**src/rtl/sprite_draw_ctrl_pkg.sv**
```systemverilog
// Shared types and constants for the sprite/screen draw controller.
package sprite_draw_ctrl_pkg;

  localparam int SCREEN_W = 160;
  localparam int SCREEN_H = 120;
  localparam int X_W      = 8;
  localparam int Y_W      = 7;
  localparam int ADDR_W   = 15;
  localparam int SEL_W    = 5;

  // Command encodings on drawMode; 2'b11 behaves like MODE_CLEAR.
  typedef enum logic [1:0] {
    MODE_SPRITE = 2'b00,
    MODE_SCREEN = 2'b01,
    MODE_CLEAR  = 2'b10
  } draw_mode_e;

  typedef enum logic [1:0] {
    ST_IDLE  = 2'd0,
    ST_SCAN  = 2'd1,
    ST_FLUSH = 2'd2,
    ST_DONE  = 2'd3
  } state_e;

  // One entry of the colour-latency delay line.
  typedef struct packed {
    logic [X_W-1:0] x;
    logic [Y_W-1:0] y;
    logic           valid;
  } pixel_t;

endpackage

```
**src/rtl/sprite_draw_ctrl_raster_counter.sv**
```systemverilog
// Column/row raster counter with a linear pixel address; holds on the last pixel.
module raster_counter
  import sprite_draw_ctrl_pkg::*;
(
  input  logic              clk,
  input  logic              reset,
  input  logic              clear_i,
  input  logic              en_i,
  input  logic [X_W-1:0]    width_i,
  input  logic [Y_W-1:0]    height_i,
  output logic [X_W-1:0]    col_o,
  output logic [Y_W-1:0]    row_o,
  output logic [ADDR_W-1:0] addr_o,
  output logic              last_o
);

  logic [X_W-1:0]    col_q, col_d;
  logic [Y_W-1:0]    row_q, row_d;
  logic [ADDR_W-1:0] addr_q, addr_d;
  logic              col_end;

  assign col_end = (col_q == width_i - 8'd1);
  assign last_o  = col_end && (row_q == height_i - 7'd1);

  // Next raster position: advance while enabled, never past the last pixel.
  always_comb begin
    // NOTE: every always_comb output gets a default first so no path can infer a latch.
    col_d  = col_q;
    row_d  = row_q;
    addr_d = addr_q;
    if (clear_i) begin
      col_d  = '0;
      row_d  = '0;
      addr_d = '0;
    end else if (en_i && !last_o) begin
      addr_d = addr_q + 15'd1;
      if (col_end) begin
        col_d = '0;
        row_d = row_q + 7'd1;
      end else begin
        col_d = col_q + 8'd1;
      end
    end
  end

  // Counter registers.
  always_ff @(posedge clk) begin
    // NOTE: state registers use non-blocking assignments so all flops update together.
    if (reset) begin
      col_q  <= '0;
      row_q  <= '0;
      addr_q <= '0;
    end else begin
      col_q  <= col_d;
      row_q  <= row_d;
      addr_q <= addr_d;
    end
  end

  assign col_o  = col_q;
  assign row_o  = row_q;
  assign addr_o = addr_q;

endmodule

```
**src/rtl/sprite_draw_ctrl.sv**
```systemverilog
// Draw command sequencer: rasters a rectangle, issues memory addresses and
// emits x/y/plot delayed by the colour read latency.
module sprite_draw_ctrl #(
  parameter int ROM_LATENCY = 1,
  parameter int SPRITE_W    = 40,
  parameter int SPRITE_H    = 40,
  parameter int SCREEN_W    = sprite_draw_ctrl_pkg::SCREEN_W,
  parameter int SCREEN_H    = sprite_draw_ctrl_pkg::SCREEN_H
) (
  input  logic        clk,
  input  logic        reset,
  input  logic        drawReq,
  input  logic [1:0]  drawMode,
  input  logic [4:0]  memorySelIn,
  input  logic [7:0]  xOrigin,
  input  logic [6:0]  yOrigin,
  output logic        busy,
  output logic        drawDone,
  output logic [14:0] memAddr,
  output logic [4:0]  memorySel,
  output logic        black,
  output logic [7:0]  x,
  output logic [6:0]  y,
  output logic        plot
);

  import sprite_draw_ctrl_pkg::*;

  localparam logic [8:0] CLIP_X     = 9'(SCREEN_W);
  localparam logic [7:0] CLIP_Y     = 8'(SCREEN_H);
  localparam logic [1:0] FLUSH_LAST = 2'(ROM_LATENCY - 1);

  state_e         state_q, state_d;
  logic [1:0]     flush_q, flush_d;
  logic [X_W-1:0] width_q, width_d, x_org_q, x_org_d;
  logic [Y_W-1:0] height_q, height_d, y_org_q, y_org_d;
  logic [SEL_W-1:0] sel_q, sel_d;
  logic           black_q, black_d;
  logic           accept, scan, sprite_cmd, last_pix;
  logic [X_W-1:0] col;
  logic [Y_W-1:0] row;
  logic [8:0]     sum_x;
  logic [7:0]     sum_y;
  pixel_t         pix_in;
  pixel_t         pipe_q [ROM_LATENCY];

  assign accept     = (state_q == ST_IDLE) && drawReq;
  assign scan       = (state_q == ST_SCAN);
  assign sprite_cmd = (drawMode == MODE_SPRITE);

  // Next state: scan the raster, drain the colour latency, pulse done.
  always_comb begin
    state_d = state_q;
    flush_d = flush_q;
    unique case (state_q)
      ST_IDLE:  if (drawReq) state_d = ST_SCAN;
      ST_SCAN: begin
        if (last_pix) begin
          state_d = ST_FLUSH;
          flush_d = '0;
        end
      end
      ST_FLUSH: begin
        if (flush_q == FLUSH_LAST) state_d = ST_DONE;
        else                       flush_d = flush_q + 2'd1;
      end
      ST_DONE:  state_d = ST_IDLE;
      default:  state_d = ST_IDLE;
    endcase
  end

  // Command capture on acceptance; full-screen modes force the origin to 0.
  always_comb begin
    width_d  = width_q;
    height_d = height_q;
    x_org_d  = x_org_q;
    y_org_d  = y_org_q;
    sel_d    = sel_q;
    black_d  = black_q;
    if (accept) begin
      width_d  = sprite_cmd ? 8'(SPRITE_W) : 8'(SCREEN_W);
      height_d = sprite_cmd ? 7'(SPRITE_H) : 7'(SCREEN_H);
      x_org_d  = sprite_cmd ? xOrigin : '0;
      y_org_d  = sprite_cmd ? yOrigin : '0;
      sel_d    = memorySelIn;
      black_d  = !sprite_cmd && (drawMode != MODE_SCREEN);
    end
  end

  // Control and command registers.
  always_ff @(posedge clk) begin
    if (reset) begin
      state_q  <= ST_IDLE;
      flush_q  <= '0;
      width_q  <= '0;
      height_q <= '0;
      x_org_q  <= '0;
      y_org_q  <= '0;
      sel_q    <= '0;
      black_q  <= 1'b0;
    end else begin
      state_q  <= state_d;
      flush_q  <= flush_d;
      width_q  <= width_d;
      height_q <= height_d;
      x_org_q  <= x_org_d;
      y_org_q  <= y_org_d;
      sel_q    <= sel_d;
      black_q  <= black_d;
    end
  end

  raster_counter u_raster (
    .clk      (clk),
    .reset    (reset),
    .clear_i  (accept),
    .en_i     (scan),
    .width_i  (width_q),
    .height_i (height_q),
    .col_o    (col),
    .row_o    (row),
    .addr_o   (memAddr),
    .last_o   (last_pix)
  );

  // Screen coordinate of the current pixel; off-screen pixels are not plotted.
  always_comb begin
    sum_x        = {1'b0, x_org_q} + {1'b0, col};
    sum_y        = {1'b0, y_org_q} + {1'b0, row};
    pix_in.x     = sum_x[7:0];
    pix_in.y     = sum_y[6:0];
    pix_in.valid = scan && (sum_x < CLIP_X) && (sum_y < CLIP_Y);
  end

  // Delay line matching the colour read latency.
  always_ff @(posedge clk) begin
    // NOTE: this array is reset because a stale valid bit after reset would plot a pixel.
    if (reset) begin
      for (int i = 0; i < ROM_LATENCY; i++) pipe_q[i] <= '0;
    end else begin
      pipe_q[0] <= pix_in;
      for (int i = 1; i < ROM_LATENCY; i++) pipe_q[i] <= pipe_q[i-1];
    end
  end

  assign busy      = (state_q == ST_SCAN) || (state_q == ST_FLUSH);
  assign drawDone  = (state_q == ST_DONE);
  assign memorySel = sel_q;
  assign black     = black_q;
  assign x         = pipe_q[ROM_LATENCY-1].x;
  assign y         = pipe_q[ROM_LATENCY-1].y;
  assign plot      = pipe_q[ROM_LATENCY-1].valid;

endmodule
```
**config.mk**
```make
export PLATFORM = ihp-sg13g2
export DESIGN_NAME = sprite_draw_ctrl
export DESIGN_NICKNAME = d
export VERILOG_FILES = /design/src/rtl/sprite_draw_ctrl_pkg.sv /design/src/rtl/sprite_draw_ctrl_raster_counter.sv /design/src/rtl/sprite_draw_ctrl.sv
export SDC_FILE = /design/constraint.sdc
export NUM_CORES = 1
export LEC_CHECK = 0
export ABC_AREA = 0
export BUFFER_PORTS_ARGS = -buffer_cell sg13g2_buf_2
export CORE_ASPECT_RATIO = 2
export CORE_MARGIN = 17
export CORE_UTILIZATION = 59
export CTS_BUF_LIST = sg13g2_buf_8
export DETAILED_ROUTE_END_ITERATION = 7
export GPL_TIMING_DRIVEN = 0
export PLACE_DENSITY = 0.81
export SYNTH_ARGS = -nofsm -noshare
export SYNTH_HDL_FRONTEND = slang
export SYNTH_SLANG_ARGS = --single-unit
```
**constraint.sdc**
```tcl
create_clock -name clk -period 2 [get_ports clk]
set_clock_uncertainty 0.2 [all_clocks]
set_input_delay 0.2 -clock clk [delete_from_list [all_inputs] [get_ports clk]]
set_output_delay 0.2 -clock clk [all_outputs]
set_load 0.02 [all_outputs]
```
**ihp-sg13g2_excerpts/config.mk**
```make
# Some lines of ihp-sg13g2/config.mk
# A value set with ?= is a default, which the design's own settings replace.
export DONT_USE_CELLS += \
sg13g2_lgcp_1 \
sg13g2_sighold \
sg13g2_slgcp_1 \
sg13g2_dfrbp_2
export MIN_ROUTING_LAYER    ?= Metal2
export MAX_ROUTING_LAYER    ?= Metal5
```
**ihp-sg13g2_excerpts/tech.lef**
```lef
# Some lines of ihp-sg13g2/lef/sg13g2_tech.lef
LAYER Metal1
  TYPE ROUTING ;
  DIRECTION HORIZONTAL ;
  PITCH 0.42 ;
  WIDTH 0.16 ;
END Metal1
LAYER Metal2
  TYPE ROUTING ;
  DIRECTION VERTICAL ;
  PITCH 0.48 ;
  WIDTH 0.20 ;
END Metal2
LAYER Metal3
  TYPE ROUTING ;
  DIRECTION HORIZONTAL ;
  PITCH 0.42 ;
  WIDTH 0.20 ;
END Metal3
LAYER Metal4
  TYPE ROUTING ;
  DIRECTION VERTICAL ;
  PITCH 0.48 ;
  WIDTH 0.20 ;
END Metal4
LAYER Metal5
  TYPE ROUTING ;
  DIRECTION HORIZONTAL ;
  PITCH 0.42 ;
  WIDTH 0.20 ;
END Metal5
# Some lines of ihp-sg13g2/lef/sg13g2_stdcell.lef
SITE CoreSite
  CLASS CORE ;
  SIZE 0.48 BY 3.78 ;
END CoreSite
```
**ihp-sg13g2_excerpts/setRC.tcl**
```tcl
# Some lines of ihp-sg13g2/setRC.tcl
# kohm/um and pF/um, for estimates until the routed wires are extracted.
set_layer_rc -layer Metal2 -resistance 2.53519E-03 -capacitance 1.69121E-04
set_layer_rc -layer Metal3 -resistance 1.54329E-03 -capacitance 1.82832E-04
set_layer_rc -layer Metal4 -resistance 6.31424E-04 -capacitance 1.66454E-04
set_layer_rc -layer Metal5 -resistance 6.84051E-04 -capacitance 8.57431E-05
set_wire_rc -signal -resistance 2.07259E-03 -capacitance 1.73072E-04
set_wire_rc -clock -resistance 2.48603E-03 -capacitance 1.44812E-04
```
**ihp-sg13g2_excerpts/cells.lib**
```liberty
/* An excerpt, not the whole library; the values are those that the flow read. It holds, for a
   selection of cell families, the type with the most instances after synthesis (run 1). Some cells
   of the worst setup path after layout (run 1) are included. Some of that path's arcs have their
   delay table, with only the index points near the path's slews and loads. Where several tables fit
   an arc's edges, the slowest sets its delay; tables that set no delay on this path are left out.
   Other cells, attributes and tables are omitted. */
/* ihp-sg13g2/lib/sg13g2_stdcell_typ_1p20V_25C.lib */
library (sg13g2_stdcell_typ_1p20V_25C) {
  delay_model : table_lookup;
  capacitive_load_unit (1,pf);
  leakage_power_unit : "1pW";
  time_unit : "1ns";
  voltage_unit : "1V";
  nom_temperature : 25;
  nom_voltage : 1.2;
  operating_conditions (sg13g2_stdcell_typ_1p20V_25C) {
    process : 1;
    temperature : 25;
    voltage : 1.2;
  }
  lu_table_template (TIMING_DELAY_7x7ds1) {
    variable_1 : input_net_transition;
    variable_2 : total_output_net_capacitance;
  }
  cell (sg13g2_and3_1) {
    area : 12.7008;
    pin (X) {
      direction : "output";
      function : "(A*B*C)";
      timing () {
        related_pin : "C";
        timing_sense : positive_unate;
        timing_type : combinational;
        cell_rise (TIMING_DELAY_7x7ds1) {
          index_1 ("0.0186, 0.0966");
          index_2 ("0.001, 0.0234, 0.039");
          values ( \
            "0.102966, 0.178324, 0.22243", \
            "0.132, 0.208011, 0.252019" \
          );
        }
      }
    }
    pin (A) {
      direction : "input";
      capacitance : 0.00253572;
      rise_capacitance : 0.0025286;
      fall_capacitance : 0.00254283;
    }
    pin (B) {
      direction : "input";
      capacitance : 0.00251441;
      rise_capacitance : 0.00255653;
      fall_capacitance : 0.00247229;
    }
    pin (C) {
      direction : "input";
      capacitance : 0.00252248;
      rise_capacitance : 0.00257661;
      fall_capacitance : 0.00246835;
    }
  }
  cell (sg13g2_dfrbpq_1) {
    area : 48.9888;
    cell_leakage_power : 510.516;
    pin (Q) {
      direction : "output";
      function : "IQ";
      timing () {
        related_pin : "CLK";
        timing_sense : non_unate;
        timing_type : rising_edge;
        cell_rise (TIMING_DELAY_7x7ds1) {
          index_1 ("0.0186, 0.0966");
          index_2 ("0.001, 0.0234");
          values ( \
            "0.156312, 0.221556", \
            "0.193883, 0.259702" \
          );
        }
      }
    }
    pin (CLK) {
      direction : "input";
      capacitance : 0.00276968;
      rise_capacitance : 0.00296935;
      fall_capacitance : 0.00253673;
    }
    pin (D) {
      direction : "input";
      capacitance : 0.00141962;
      rise_capacitance : 0.00140953;
      fall_capacitance : 0.00142972;
    }
    pin (RESET_B) {
      direction : "input";
      capacitance : 0.00508666;
      rise_capacitance : 0.00509659;
      fall_capacitance : 0.00507838;
    }
    ff (IQ,IQN) {
      clear : "RESET_B'";
      clocked_on : "CLK";
      next_state : "D";
    }
  }
  cell (sg13g2_inv_1) {
    area : 5.4432;
    cell_leakage_power : 63.0032;
    pin (Y) {
      direction : "output";
      function : "!(A)";
    }
    pin (A) {
      direction : "input";
      capacitance : 0.00286745;
      rise_capacitance : 0.0029192;
      fall_capacitance : 0.00281571;
    }
  }
  cell (sg13g2_nand2_1) {
    area : 7.2576;
    cell_leakage_power : 81.2456;
    pin (Y) {
      direction : "output";
      function : "!(A*B)";
      timing () {
        related_pin : "B";
        timing_sense : negative_unate;
        timing_type : combinational;
        cell_rise (TIMING_DELAY_7x7ds1) {
          index_1 ("0.0186, 0.0966, 0.174");
          index_2 ("0.001, 0.0234, 0.039");
          values ( \
            "0.0264791, 0.090237, 0.133536", \
            "0.0522366, 0.133473, 0.178013", \
            "0.0659379, 0.1681, 0.217453" \
          );
        }
      }
    }
    pin (A) {
      direction : "input";
      capacitance : 0.00288593;
      rise_capacitance : 0.00292764;
      fall_capacitance : 0.00284422;
    }
    pin (B) {
      direction : "input";
      capacitance : 0.00297812;
      rise_capacitance : 0.00309603;
      fall_capacitance : 0.0028602;
    }
  }
  cell (sg13g2_nor2_1) {
    area : 7.2576;
    cell_leakage_power : 82.9235;
    pin (Y) {
      direction : "output";
      function : "!(A+B)";
      timing () {
        related_pin : "B";
        timing_sense : negative_unate;
        timing_type : combinational;
        cell_fall (TIMING_DELAY_7x7ds1) {
          index_1 ("0.0186, 0.0966");
          index_2 ("0.001, 0.0234");
          values ( \
            "0.0219387, 0.0737406", \
            "0.0431965, 0.119781" \
          );
        }
      }
    }
    pin (A) {
      direction : "input";
      capacitance : 0.00304068;
      rise_capacitance : 0.00301218;
      fall_capacitance : 0.00306918;
    }
    pin (B) {
      direction : "input";
      capacitance : 0.00291906;
      rise_capacitance : 0.00299277;
      fall_capacitance : 0.00284534;
    }
  }
  cell (sg13g2_xnor2_1) {
    area : 14.5152;
    cell_leakage_power : 194.767;
    pin (Y) {
      direction : "output";
      function : "!(A^B)";
    }
    pin (A) {
      direction : "input";
      capacitance : 0.00562179;
      rise_capacitance : 0.00565498;
      fall_capacitance : 0.0055886;
    }
    pin (B) {
      direction : "input";
      capacitance : 0.00508831;
      rise_capacitance : 0.00510961;
      fall_capacitance : 0.00506701;
    }
  }
  cell (sg13g2_xor2_1) {
    area : 14.5152;
    pin (X) {
      direction : "output";
      function : "(A^B)";
      timing () {
        related_pin : "B";
        timing_sense : positive_unate;
        timing_type : combinational;
        when : "!A";
        cell_rise (TIMING_DELAY_7x7ds1) {
          index_1 ("0.0186, 0.0966, 0.174");
          index_2 ("0.001, 0.0234");
          values ( \
            "0.0748588, 0.203347", \
            "0.106176, 0.236836", \
            "0.127468, 0.258204" \
          );
        }
      }
    }
    pin (A) {
      direction : "input";
      capacitance : 0.00574527;
      rise_capacitance : 0.00581365;
      fall_capacitance : 0.00567688;
    }
    pin (B) {
      direction : "input";
      capacitance : 0.00513561;
      rise_capacitance : 0.00521677;
      fall_capacitance : 0.00505445;
    }
  }
}
```
# == Cells and area after synthesis (run 1), for the excerpt's cell types ==
# synth_cell_usage
cell_type,count,total_area_um2
dfrbpq_1,74,3625.2
nor2_1,64,464.5
xnor2_1,35,508.0
nand2_1,33,239.5
inv_1,33,179.6
xor2_1,25,362.9
and3_1,3,38.1
types not in the excerpt (28),202,2227.4
total,469,7645.2

# == Worst setup path after layout (run 1), arc by arc ==
# Loads are pin plus wire capacitance. Wire resistance can move a delay away from a plain table lookup.
# layout_launch
path_type,register -> register
launch_clk_at_ns,0.2229
# layout_path_arcs
cell_type,arc,edges,wire_delay_in_ns,in_slew_ns,load_pF,arc_delay_ns,t_out_ns
dfrbpq_1,CLK -> Q,rise -> rise,0.0000,0.0281,0.0118,0.1922,0.4151
buf_8,A -> X,rise -> rise,0.0002,0.0569,0.0359,0.0881,0.5034
and3_1,C -> X,rise -> rise,0.0004,0.0318,0.0052,0.1222,0.6259
buf_4,A -> X,rise -> rise,0.0000,0.0396,0.0333,0.1084,0.7344
nand4_1,A -> Y,rise -> fall,0.0004,0.0488,0.0065,0.1119,0.8467
buf_4,A -> X,fall -> fall,0.0001,0.1078,0.0092,0.1092,0.9560
nor4_2,D -> Y,fall -> rise,0.0000,0.0253,0.0129,0.1365,1.0925
a21oi_2,A1 -> Y,rise -> fall,0.0002,0.1713,0.0051,0.0917,1.1844
buf_4,A -> X,fall -> fall,0.0000,0.0600,0.0205,0.0958,1.2803
buf_4,A -> X,fall -> fall,0.0002,0.0308,0.0574,0.1071,1.3876
buf_16,A -> X,fall -> fall,0.0003,0.0576,0.0200,0.0850,1.4729
buf_4,A -> X,fall -> fall,0.0002,0.0210,0.0418,0.0916,1.5647
nand2_1,B -> Y,fall -> rise,0.0007,0.0453,0.0064,0.0520,1.6173
xor2_1,B -> X,rise -> rise,0.0000,0.0487,0.0067,0.1198,1.7372
nor2_1,B -> Y,rise -> fall,0.0001,0.0853,0.0028,0.0458,1.7832
# layout_path_end
arrival_time_ns,1.7832
required_ns,1.9034
setup_slack_ns,0.1202

==> results of run 1 <==
final timing paths:
check	to	slack, ns
max	u_raster.addr_o[1]	0.12
min	x_org_q[7]	0.003
max reg2reg	u_raster.addr_o[1]	0.12
min reg2reg	black	0.10
sequential cells by signal, indices dropped and copies added, names as in the netlist, 2 cells and up:
signal / cells
pipe_q: 16
u_raster.addr_o: 15
u_raster.col_o: 8
x_org_q: 8
u_raster.row_o: 7
y_org_q: 7
memorySel: 5
flush_q: 2
height_q: 2
state_q: 2
placed cells by master (no fill, tap or decap), types with 4 or more instances in the layout:
master,Yosys,final
sg13g2_and2_1,11,11
sg13g2_nor3_1,14,12
sg13g2_or2_1,12,12
sg13g2_nand4_1,10,10
sg13g2_mux2_1,5,5
sg13g2_buf_1,13,28
sg13g2_nor4_1,10,10
sg13g2_a221oi_1,6,6
sg13g2_nand3_1,13,13
sg13g2_buf_2,11,81
sg13g2_a21oi_2,3,4
sg13g2_and4_1,4,4
sg13g2_buf_8,4,21
sg13g2_dfrbpq_1,74,72
sg13g2_a21o_1,7,7
sg13g2_a21oi_1,18,17
sg13g2_nor3_2,2,4
sg13g2_nor2_1,64,64
sg13g2_inv_1,33,39
sg13g2_or3_1,5,5
sg13g2_dlygate4sd3_1,0,22
sg13g2_xor2_1,25,25
sg13g2_nand2_1,33,33
sg13g2_a22oi_1,18,18
sg13g2_tiehi,1,74
sg13g2_xnor2_1,35,35
sg13g2_o21ai_1,15,15
sg13g2_buf_4,9,13
worst min-delay path, stage by stage:
cell and delay [ns]:
sg13g2_buf_2 0.06, sg13g2_nor4_2 0.04, sg13g2_a22oi_1 0.06, sg13g2_inv_1 0.03
report_power, final:
part | switching, mW | internal, mW | total, mW
combinational | 0.235 | 0.189 | 0.424
sequential | 0.0245 | 2.08 | 2.11
clock | 0.392 | 0.626 | 1.02
total | 0.652 | 2.90 | 3.55
cell type report:
type,instances,share of cell area
Sequential cell,74,0.371
Multi-Input combinational cell,322,0.345
Tie cell,74,0.0548
Inverter,34,0.0191
Buffer,38,0.0480
Clock inverter,6,0.00333
Clock buffer,17,0.0409
Timing Repair Buffer,111,0.118
repair_timing:
| action | CTS | global route |
|---|---|---|
| setup buffers | 1 | 9 |
| hold endpoints to repair | 22 | 0 |
| pin swaps | 2 | 6 |
| hold buffers | 22 | 0 |
| endpoints found under the setup margin | 21 | 35 |
| gates resized for setup | 5 | 11 |
cells by family (layout without fill, tap and decap cells):
kind of cell              count (synthesis)  in the layout  share of synthesized area
AOI/OAI and AO/OA                        67             67                     0.0934
xor gates and xnor gates                 60             60                      0.114
buffers and inverters                    72            206                     0.0852
DFF                                      74             74                      0.474
muxes                                     5              5                     0.0119
other                                     1             74                   0.000949
and+or+nand+nor                         190            190                      0.220
layer usage:
metal   track usage  vias up
Metal1            -     1961
Metal2        0.282     1615
Metal3        0.113      141
Metal4      0.00845        3
Metal5            0        -
through the flow:
step	instances	total power [mW]	instance area, µm²	hold slack, ns
floorplan	542	2.38	8180	0.0993
global placement	605	2.48	8750	0.0877
detailed placement	621	2.51	8860	0.0933
CTS	667	3.57	9680	0.00136
global route	676	3.68	9790	0.00170
finish	676	3.55	9790	0.00350
==> tab_implementation.tex, run 1 <==
\begin{tabular}{lr}
\hline
Metric & Value \\
\hline
\multicolumn{2}{l}{\textbf{Status}} \\
Outcome & finished with violations \\
Violated checks & fanout limit \\
\multicolumn{2}{l}{\textbf{Route}} \\
Wire length on Metal2 & 8990 µm \\
Number of detailed-route iterations in the first pass & 4 \\
Total Metal4 wirelength after detailed routing & 1200 µm \\
Top routing layer in use & Metal5 \\
Total via count in the routed design & 3720 \\
Remaining antenna violation count after routing & 0 \\
Aggregate routed wire length & 15100 µm \\
Wire length on Metal3 & 4820 µm \\
DRT iter0 DRCs & 256 \\
Routed length per instance & 22.3 µm \\
DRC viols & 0 \\
Average via count per standard cell & 5.50 \\
\multicolumn{2}{l}{\textbf{Timing}} \\
Relative slew slack & 0.875 \\
Number of max-fanout violations in the final report & 1 \\
Tmin final & 1.88 ns \\
Transition time at the pin with the least slew margin & 0.313 ns \\
Final setup vio count & 0 \\
Final worst setup slack & 0.120 ns \\
Highest attainable clock frequency & 532 MHz \\
Setup TNS after final layout & 0 ns \\
Max-slew violation count & 0 \\
Number of hold-slack violations in the final timing report & 0 \\
Fraction of the cycle the final worst path needs & 0.940 \\
\multicolumn{2}{l}{\textbf{Synthesis}} \\
Sequential cell area fraction in the yosys report & 0.474 \\
Mapped Cells & 469 \\
Total standard cell area after synthesis & 7650 µm² \\
Primary FF master, synth & sg13g2\_dfrbpq\_1 \\
Top-count cell post-synth & sg13g2\_dfrbpq\_1 \\
Top-area cell type share of the netlist area & 0.474 \\
Number of flip-flops and latches in the synthesized netlist & 74 \\
Synth top cells by count & 74 x sg13g2\_dfrbpq\_1, 64 x sg13g2\_nor2\_1, 35 x sg13g2\_xnor2\_1 \\
Post-synthesis cell type count & 35 \\
Cell accounting for the most synthesized area & sg13g2\_dfrbpq\_1 \\
Synth Warn \# & 1 \\
Synth area leaders & sg13g2\_dfrbpq\_1 47\%, sg13g2\_xnor2\_1 6.6\%, sg13g2\_nor2\_1 6.1\%, sg13g2\_xor2\_1 4.7\%, sg13g2\_nand2\_1 3.1\% \\
Syn\_area\_per\_cell & 16.3 µm² \\
\multicolumn{2}{l}{\textbf{Cells and area}} \\
Number of diodes added for antenna fixing & 0 \\
Combined area of the multi-input logic cells & 3380 µm² \\
Fraction of layout instances using a drive strength above 1 & 0.192 \\
Fill cells & 579 \\
\# nets final & 697 \\
Layout area overhead & 28.1\% \\
Final design utilization & 0.770 \\
Sequential cell area in the final layout & 3630 µm² \\
\multicolumn{2}{l}{\textbf{Global routing}} \\
Overflow left after global routing & 0 \\
Number of global-route vias before repair & 3611 \\
Global-route wire length before repair & 24000 µm \\
Number of antenna violations at the first check in global routing & 0 \\
Largest net degree at the start of global routing & 17 \\
Global router's overall resource usage & 0.0969 \\
\multicolumn{2}{l}{\textbf{Die}} \\
Number of placed I/O pins & 64 \\
Starting utilization of the core area & 0.601 \\
Num rows & 42 \\
Die Ht & 195 µm \\
Die X & 114 µm \\
Area of the die & 22300 µm² \\
Core Area & 12700 µm² \\
TAP cells & 0 \\
\multicolumn{2}{l}{\textbf{Critical path}} \\
Kind of capture point of the worst setup path & flip-flop \\
Cell depth of the worst setup path & 14 \\
Cell Chain, Critical Path & buf\_8 -> and3\_1 -> buf\_4 -> nand4\_1 -> buf\_4 -> nor4\_2 -> a21oi\_2 -> buf\_4 -> buf\_4 -> buf\_16 -> buf\_4 -> nand2\_1 -> xor2\_1 -> nor2\_1 \\
Cell count of the worst reg-to-reg path & 14 \\
Number of buffers and inverters on the critical path & 7 \\
Critical path data required time & 1.90 ns \\
Max stage delay cell, worst path & sg13g2\_dfrbpq\_1 \\
Crit start category & flip-flop \\
Crit path from & u\_raster.col\_o[2] \\
Largest driver fanout on the critical path & 8 \\
Largest delay contributor family on the critical path & buffers and inverters \\
Cell mode on critical path & sg13g2\_buf\_4 \\
Arrival time reported for the critical path endpoint & 1.78 ns \\
Worst setup path class & flip-flop to flip-flop \\
Worst flop-to-flop path startpoint & u\_raster.col\_o[2] \\
Worst path max stage delay & 0.19 ns \\
\multicolumn{2}{l}{\textbf{Power and ir drop}} \\
Leak & 241 nW \\
P per Cell Area & 363 nW/µm² \\
Worst voltage drop across the vdd grid & 3.73 mV \\
\multicolumn{2}{l}{\textbf{Hold path}} \\
Number of instances on the worst hold path & 4 \\
Path category of the worst min-delay check & input port to flip-flop \\
Startpoint of the tightest hold check path & drawMode[0] \\
\multicolumn{2}{l}{\textbf{Placement}} \\
RePlAce Congestion & 0.519 \\
Number of buffers inserted by port buffering & 63 \\
DP Worst Slack & -0.238 ns \\
Half-perimeter wire length after detailed placement & 11600 µm \\
\multicolumn{2}{l}{\textbf{Clock tree}} \\
Num CTS Buffers & 17 \\
Clock-pin slew of the registers on the worst-case setup and hold paths & 0.03 ns \\
TritonCTS clock tree & built \\
Clock sink count & 74 \\
Clock Tree Buf Depth & 2 \\
Clock tree root buffer cell & sg13g2\_buf\_8 \\
Worst-Skew Late Latency & 0.23 ns \\
CTS H-Tree Depth & 4 \\
\multicolumn{2}{l}{\textbf{Job}} \\
Number of max-cap violations & 0 \\
\hline
\end{tabular}
No activity file was read; power rests on OpenSTA's default activity.
==> run 2: changes to the inputs <==
==> constraint.sdc (replaced) <==
create_clock -name clk -period 2.05 [get_ports clk]
set_clock_uncertainty 0.2 [all_clocks]
set_input_delay 0.205 -clock clk [delete_from_list [all_inputs] [get_ports clk]]
set_output_delay 0.205 -clock clk [all_outputs]
set_load 0.02 [all_outputs]
==> run 2 against run 1 <==
Effect of this change: critical path type unchanged; global-route usage stayed put; first-iteration DRC count is 12% lower; the run still ends with fanout limit unresolved; wire length is 0.14% higher; hold slack better by 0.0033 ns.
==> tab_implementation.tex, run 2 (synthesis gave the netlist of run 1 again) <==
\begin{tabular}{lr}
\hline
Metric & Value \\
\hline
\multicolumn{2}{l}{\textbf{Status}} \\
Outcome & finished with violations \\
Violated checks & fanout limit \\
\multicolumn{2}{l}{\textbf{Power and ir drop}} \\
Power share of the combinational group & 0.119 (about the same) \\
Net switching power & 0.638 mW (-2.1\%) \\
Total power after layout & 3.47 mW (-2.4\%) \\
Clock share of power & 0.287 (about the same) \\
P per Cell Area & 354 nW/µm² (-2.3\%) \\
Internal power component & 2.83 mW (-2.5\%) \\
Worst voltage drop across the vdd grid & 3.64 mV (-2.4\%) \\
Leak & 241 nW (+0.19\%) \\
Share of power burned in registers & 0.594 (about the same) \\
Net Sw Frac & 0.184 (+0.000484) \\
\multicolumn{2}{l}{\textbf{Clock tree}} \\
Clock sink count & 74 (unchanged) \\
Clock-pin slew of the registers on the worst-case setup and hold paths & 0.03 ns (about the same) \\
Clock tree root buffer cell & sg13g2\_buf\_8 \\
CTS H-Tree Depth & 4 (unchanged) \\
Worst-Skew Late Latency & 0.23 ns (about the same) \\
Num CTS Buffers & 17 (unchanged) \\
TritonCTS clock tree & built \\
Clock Tree Buf Depth & 2 (unchanged) \\
\multicolumn{2}{l}{\textbf{Job}} \\
Number of max-cap violations & 0 (unchanged) \\
\multicolumn{2}{l}{\textbf{Placement}} \\
Number of buffers inserted by port buffering & 63 (unchanged) \\
Half-perimeter wire length after detailed placement & 11600 µm (unchanged) \\
DP Worst Slack & -0.188 ns (+0.0500 ns) \\
DP Cell Count & 621 (unchanged) \\
RePlAce Congestion & 0.519 (unchanged) \\
Placed Area & 8860 µm² (unchanged) \\
\multicolumn{2}{l}{\textbf{Cells and area}} \\
Post-route non-filler standard cell count & 676 (unchanged) \\
Number of flip-flops under the largest register name & 16 (unchanged) \\
Layout area overhead & 28.0\% (about the same) \\
Fraction of layout instances using a drive strength above 1 & 0.189 (-0.00296) \\
Post-Layout Inst Area & 9790 µm² (about the same) \\
\# nets final & 697 (unchanged) \\
Top library cells by usage in the layout, fill and taps aside & 80 x sg13g2\_buf\_2, 74 x sg13g2\_tiehi, 72 x sg13g2\_dfrbpq\_1, 64 x sg13g2\_nor2\_1, 39 x sg13g2\_inv\_1 \\
Final design utilization & 0.769 (about the same) \\
Most frequent standard cell in the layout excluding fill and tap cells & sg13g2\_buf\_2 \\
Register containing the most flip-flops in the final layout & pipe\_q \\
Number of diodes added for antenna fixing & 0 (unchanged) \\
\multicolumn{2}{l}{\textbf{Timing}} \\
Transition time at the pin with the least slew margin & 0.300 ns (-0.0121 ns) \\
Final worst setup slack & 0.164 ns (+0.0440 ns) \\
Setup repair after global routing missed its margin & no \\
Highest attainable clock frequency & 530 MHz (-0.32\%) \\
Relative slew slack & 0.880 (+0.00483) \\
Final setup vio count & 0 (unchanged) \\
Hold\_ws & 0.00679 ns (+0.00329 ns) \\
Setup TNS after final layout & 0 ns (unchanged) \\
Number of max-fanout violations in the final report & 1 (unchanged) \\
Fraction of the cycle the final worst path needs & 0.920 (-0.0200) \\
Number of hold-slack violations in the final timing report & 0 (unchanged) \\
Tmin final & 1.89 ns (+0.00596 ns) \\
Max-slew violation count & 0 (unchanged) \\
\multicolumn{2}{l}{\textbf{Critical path}} \\
Reg2reg end & u\_raster.addr\_o[1] \\
Crit start category & flip-flop \\
Largest driver fanout on the critical path & 8 (unchanged) \\
FF-to-FF setup slack & 0.16 ns (+0.04 ns) \\
Worst flop-to-flop path startpoint & u\_raster.col\_o[2] \\
Critical path data required time & 1.96 ns (+0.06 ns) \\
Cell Chain, Critical Path & buf\_8 -> and3\_1 -> buf\_2 -> nand4\_1 -> buf\_4 -> nor4\_2 -> a21oi\_2 -> buf\_4 -> buf\_4 -> buf\_16 -> buf\_4 -> nand2\_1 -> xor2\_1 -> nor2\_1 \\
Cell count of the worst reg-to-reg path & 14 (unchanged) \\
Kind of capture point of the worst setup path & flip-flop \\
Max stage delay cell, worst path & sg13g2\_dfrbpq\_1 \\
Arrival time reported for the critical path endpoint & 1.79 ns (about the same) \\
Worst path max stage delay & 0.19 ns (about the same) \\
Cell mode on critical path & sg13g2\_buf\_4 \\
Worst setup path class & flip-flop to flip-flop \\
\multicolumn{2}{l}{\textbf{Hold path}} \\
Number of instances on the worst hold path & 4 (unchanged) \\
Path category of the worst min-delay check & input port to flip-flop \\
Startpoint of the tightest hold check path & drawMode[0] \\
Hold-critical path endpoint & x\_org\_q[7] \\
\multicolumn{2}{l}{\textbf{Die}} \\
TAP cells & 0 (unchanged) \\
Starting utilization of the core area & 0.601 (unchanged) \\
Die Ht & 195 µm (unchanged) \\
Num rows & 42 (unchanged) \\
Die X & 114 µm (unchanged) \\
Area of the die & 22300 µm² (unchanged) \\
Core Area & 12700 µm² (unchanged) \\
Number of placed I/O pins & 64 (unchanged) \\
\multicolumn{2}{l}{\textbf{Global routing}} \\
Global-route wire length before repair & 24000 µm (unchanged) \\
Number of antenna violations at the first check in global routing & 0 (unchanged) \\
Largest net degree at the start of global routing & 17 (unchanged) \\
Overflow left after global routing & 0 (unchanged) \\
Global router's overall resource usage & 0.0969 (unchanged) \\
Number of global-route vias before repair & 3611 (unchanged) \\
\multicolumn{2}{l}{\textbf{Route}} \\
Total Metal4 wirelength after detailed routing & 1100 µm (-8.8\%) \\
Routed length per instance & 22.3 µm (+0.14\%) \\
Number of detailed-route iterations in the first pass & 4 (unchanged) \\
Average via count per standard cell & 5.49 (-0.16\%) \\
Remaining antenna violation count after routing & 0 (unchanged) \\
Total via count in the routed design & 3714 (-0.16\%) \\
DRC viols & 0 (unchanged) \\
DRT iter0 DRCs & 226 (-12\%) \\
Aggregate routed wire length & 15100 µm (+0.14\%) \\
Wire length on Metal2 & 9160 µm (+1.8\%) \\
Wire length on Metal3 & 4820 µm (about the same) \\
\hline
\end{tabular}
-- run 2: worst max-delay path: cells and delay by family (launching register included) --
family,cells,cell delay [ns]
buffers and inverters,7,0.69
flip-flops,1,0.19
AND/OR/NAND/NOR,5,0.47
XOR/XNOR,1,0.12
AO/OA/AOI/OAI,1,0.09
-- run 2: layout make-up --
type	instances	area [µm²]
flip-flops and latches	74	3630
multi-input cells	322	3380
fillers	580	2940
repair buffers	111	1150
tie cells	74	537
plain buffers	38	464
clock buffers	17	401
inverters	34	187
clock inverters	6	32.7
-- run 2: worst max path at each step --
stage                          end  slack, ns         startpoint  cells after the start
4_1_cts          u_raster.col_o[1]     -0.004        height_q[4]                     13
3_5_place_dp    u_raster.addr_o[1]      -0.19  u_raster.col_o[2]                     14
3_3_place_gp   u_raster.addr_o[14]       0.23  u_raster.col_o[7]                      9
6_report        u_raster.addr_o[1]       0.16  u_raster.col_o[2]                     14
5_1_grt         u_raster.addr_o[7]      0.004         state_q[0]                     11
2_1_floorplan  u_raster.addr_o[14]       0.40  u_raster.col_o[7]                      9
-- run 2: layer usage --
layer,GRT usage,part of all wire,vias to the layer above
Metal1,-,-,1958
Metal5,0,0,-
Metal4,0.00845,0.073,0
Metal3,0.113,0.32,142
Metal2,0.282,0.61,1614
-- run 2: timing repair --
item,4_1_cts,5_1_grt
resized for setup,2,11
hold endpoints to repair,22,0
pin swaps,1,6
endpoints found under the setup margin,8,27
setup buffers,1,9
hold buffers,22,0
-- run 2: power by group through the flow --
stage          clock, mW  sequential (mW)  combinational (mW)
2_1_floorplan          0             2.08               0.235
3_3_place_gp           0             2.07               0.344
3_5_place_dp           0             2.07               0.373
4_1_cts             1.02             2.06               0.405
5_1_grt             1.07             2.06               0.458
6_report           0.995             2.06               0.414
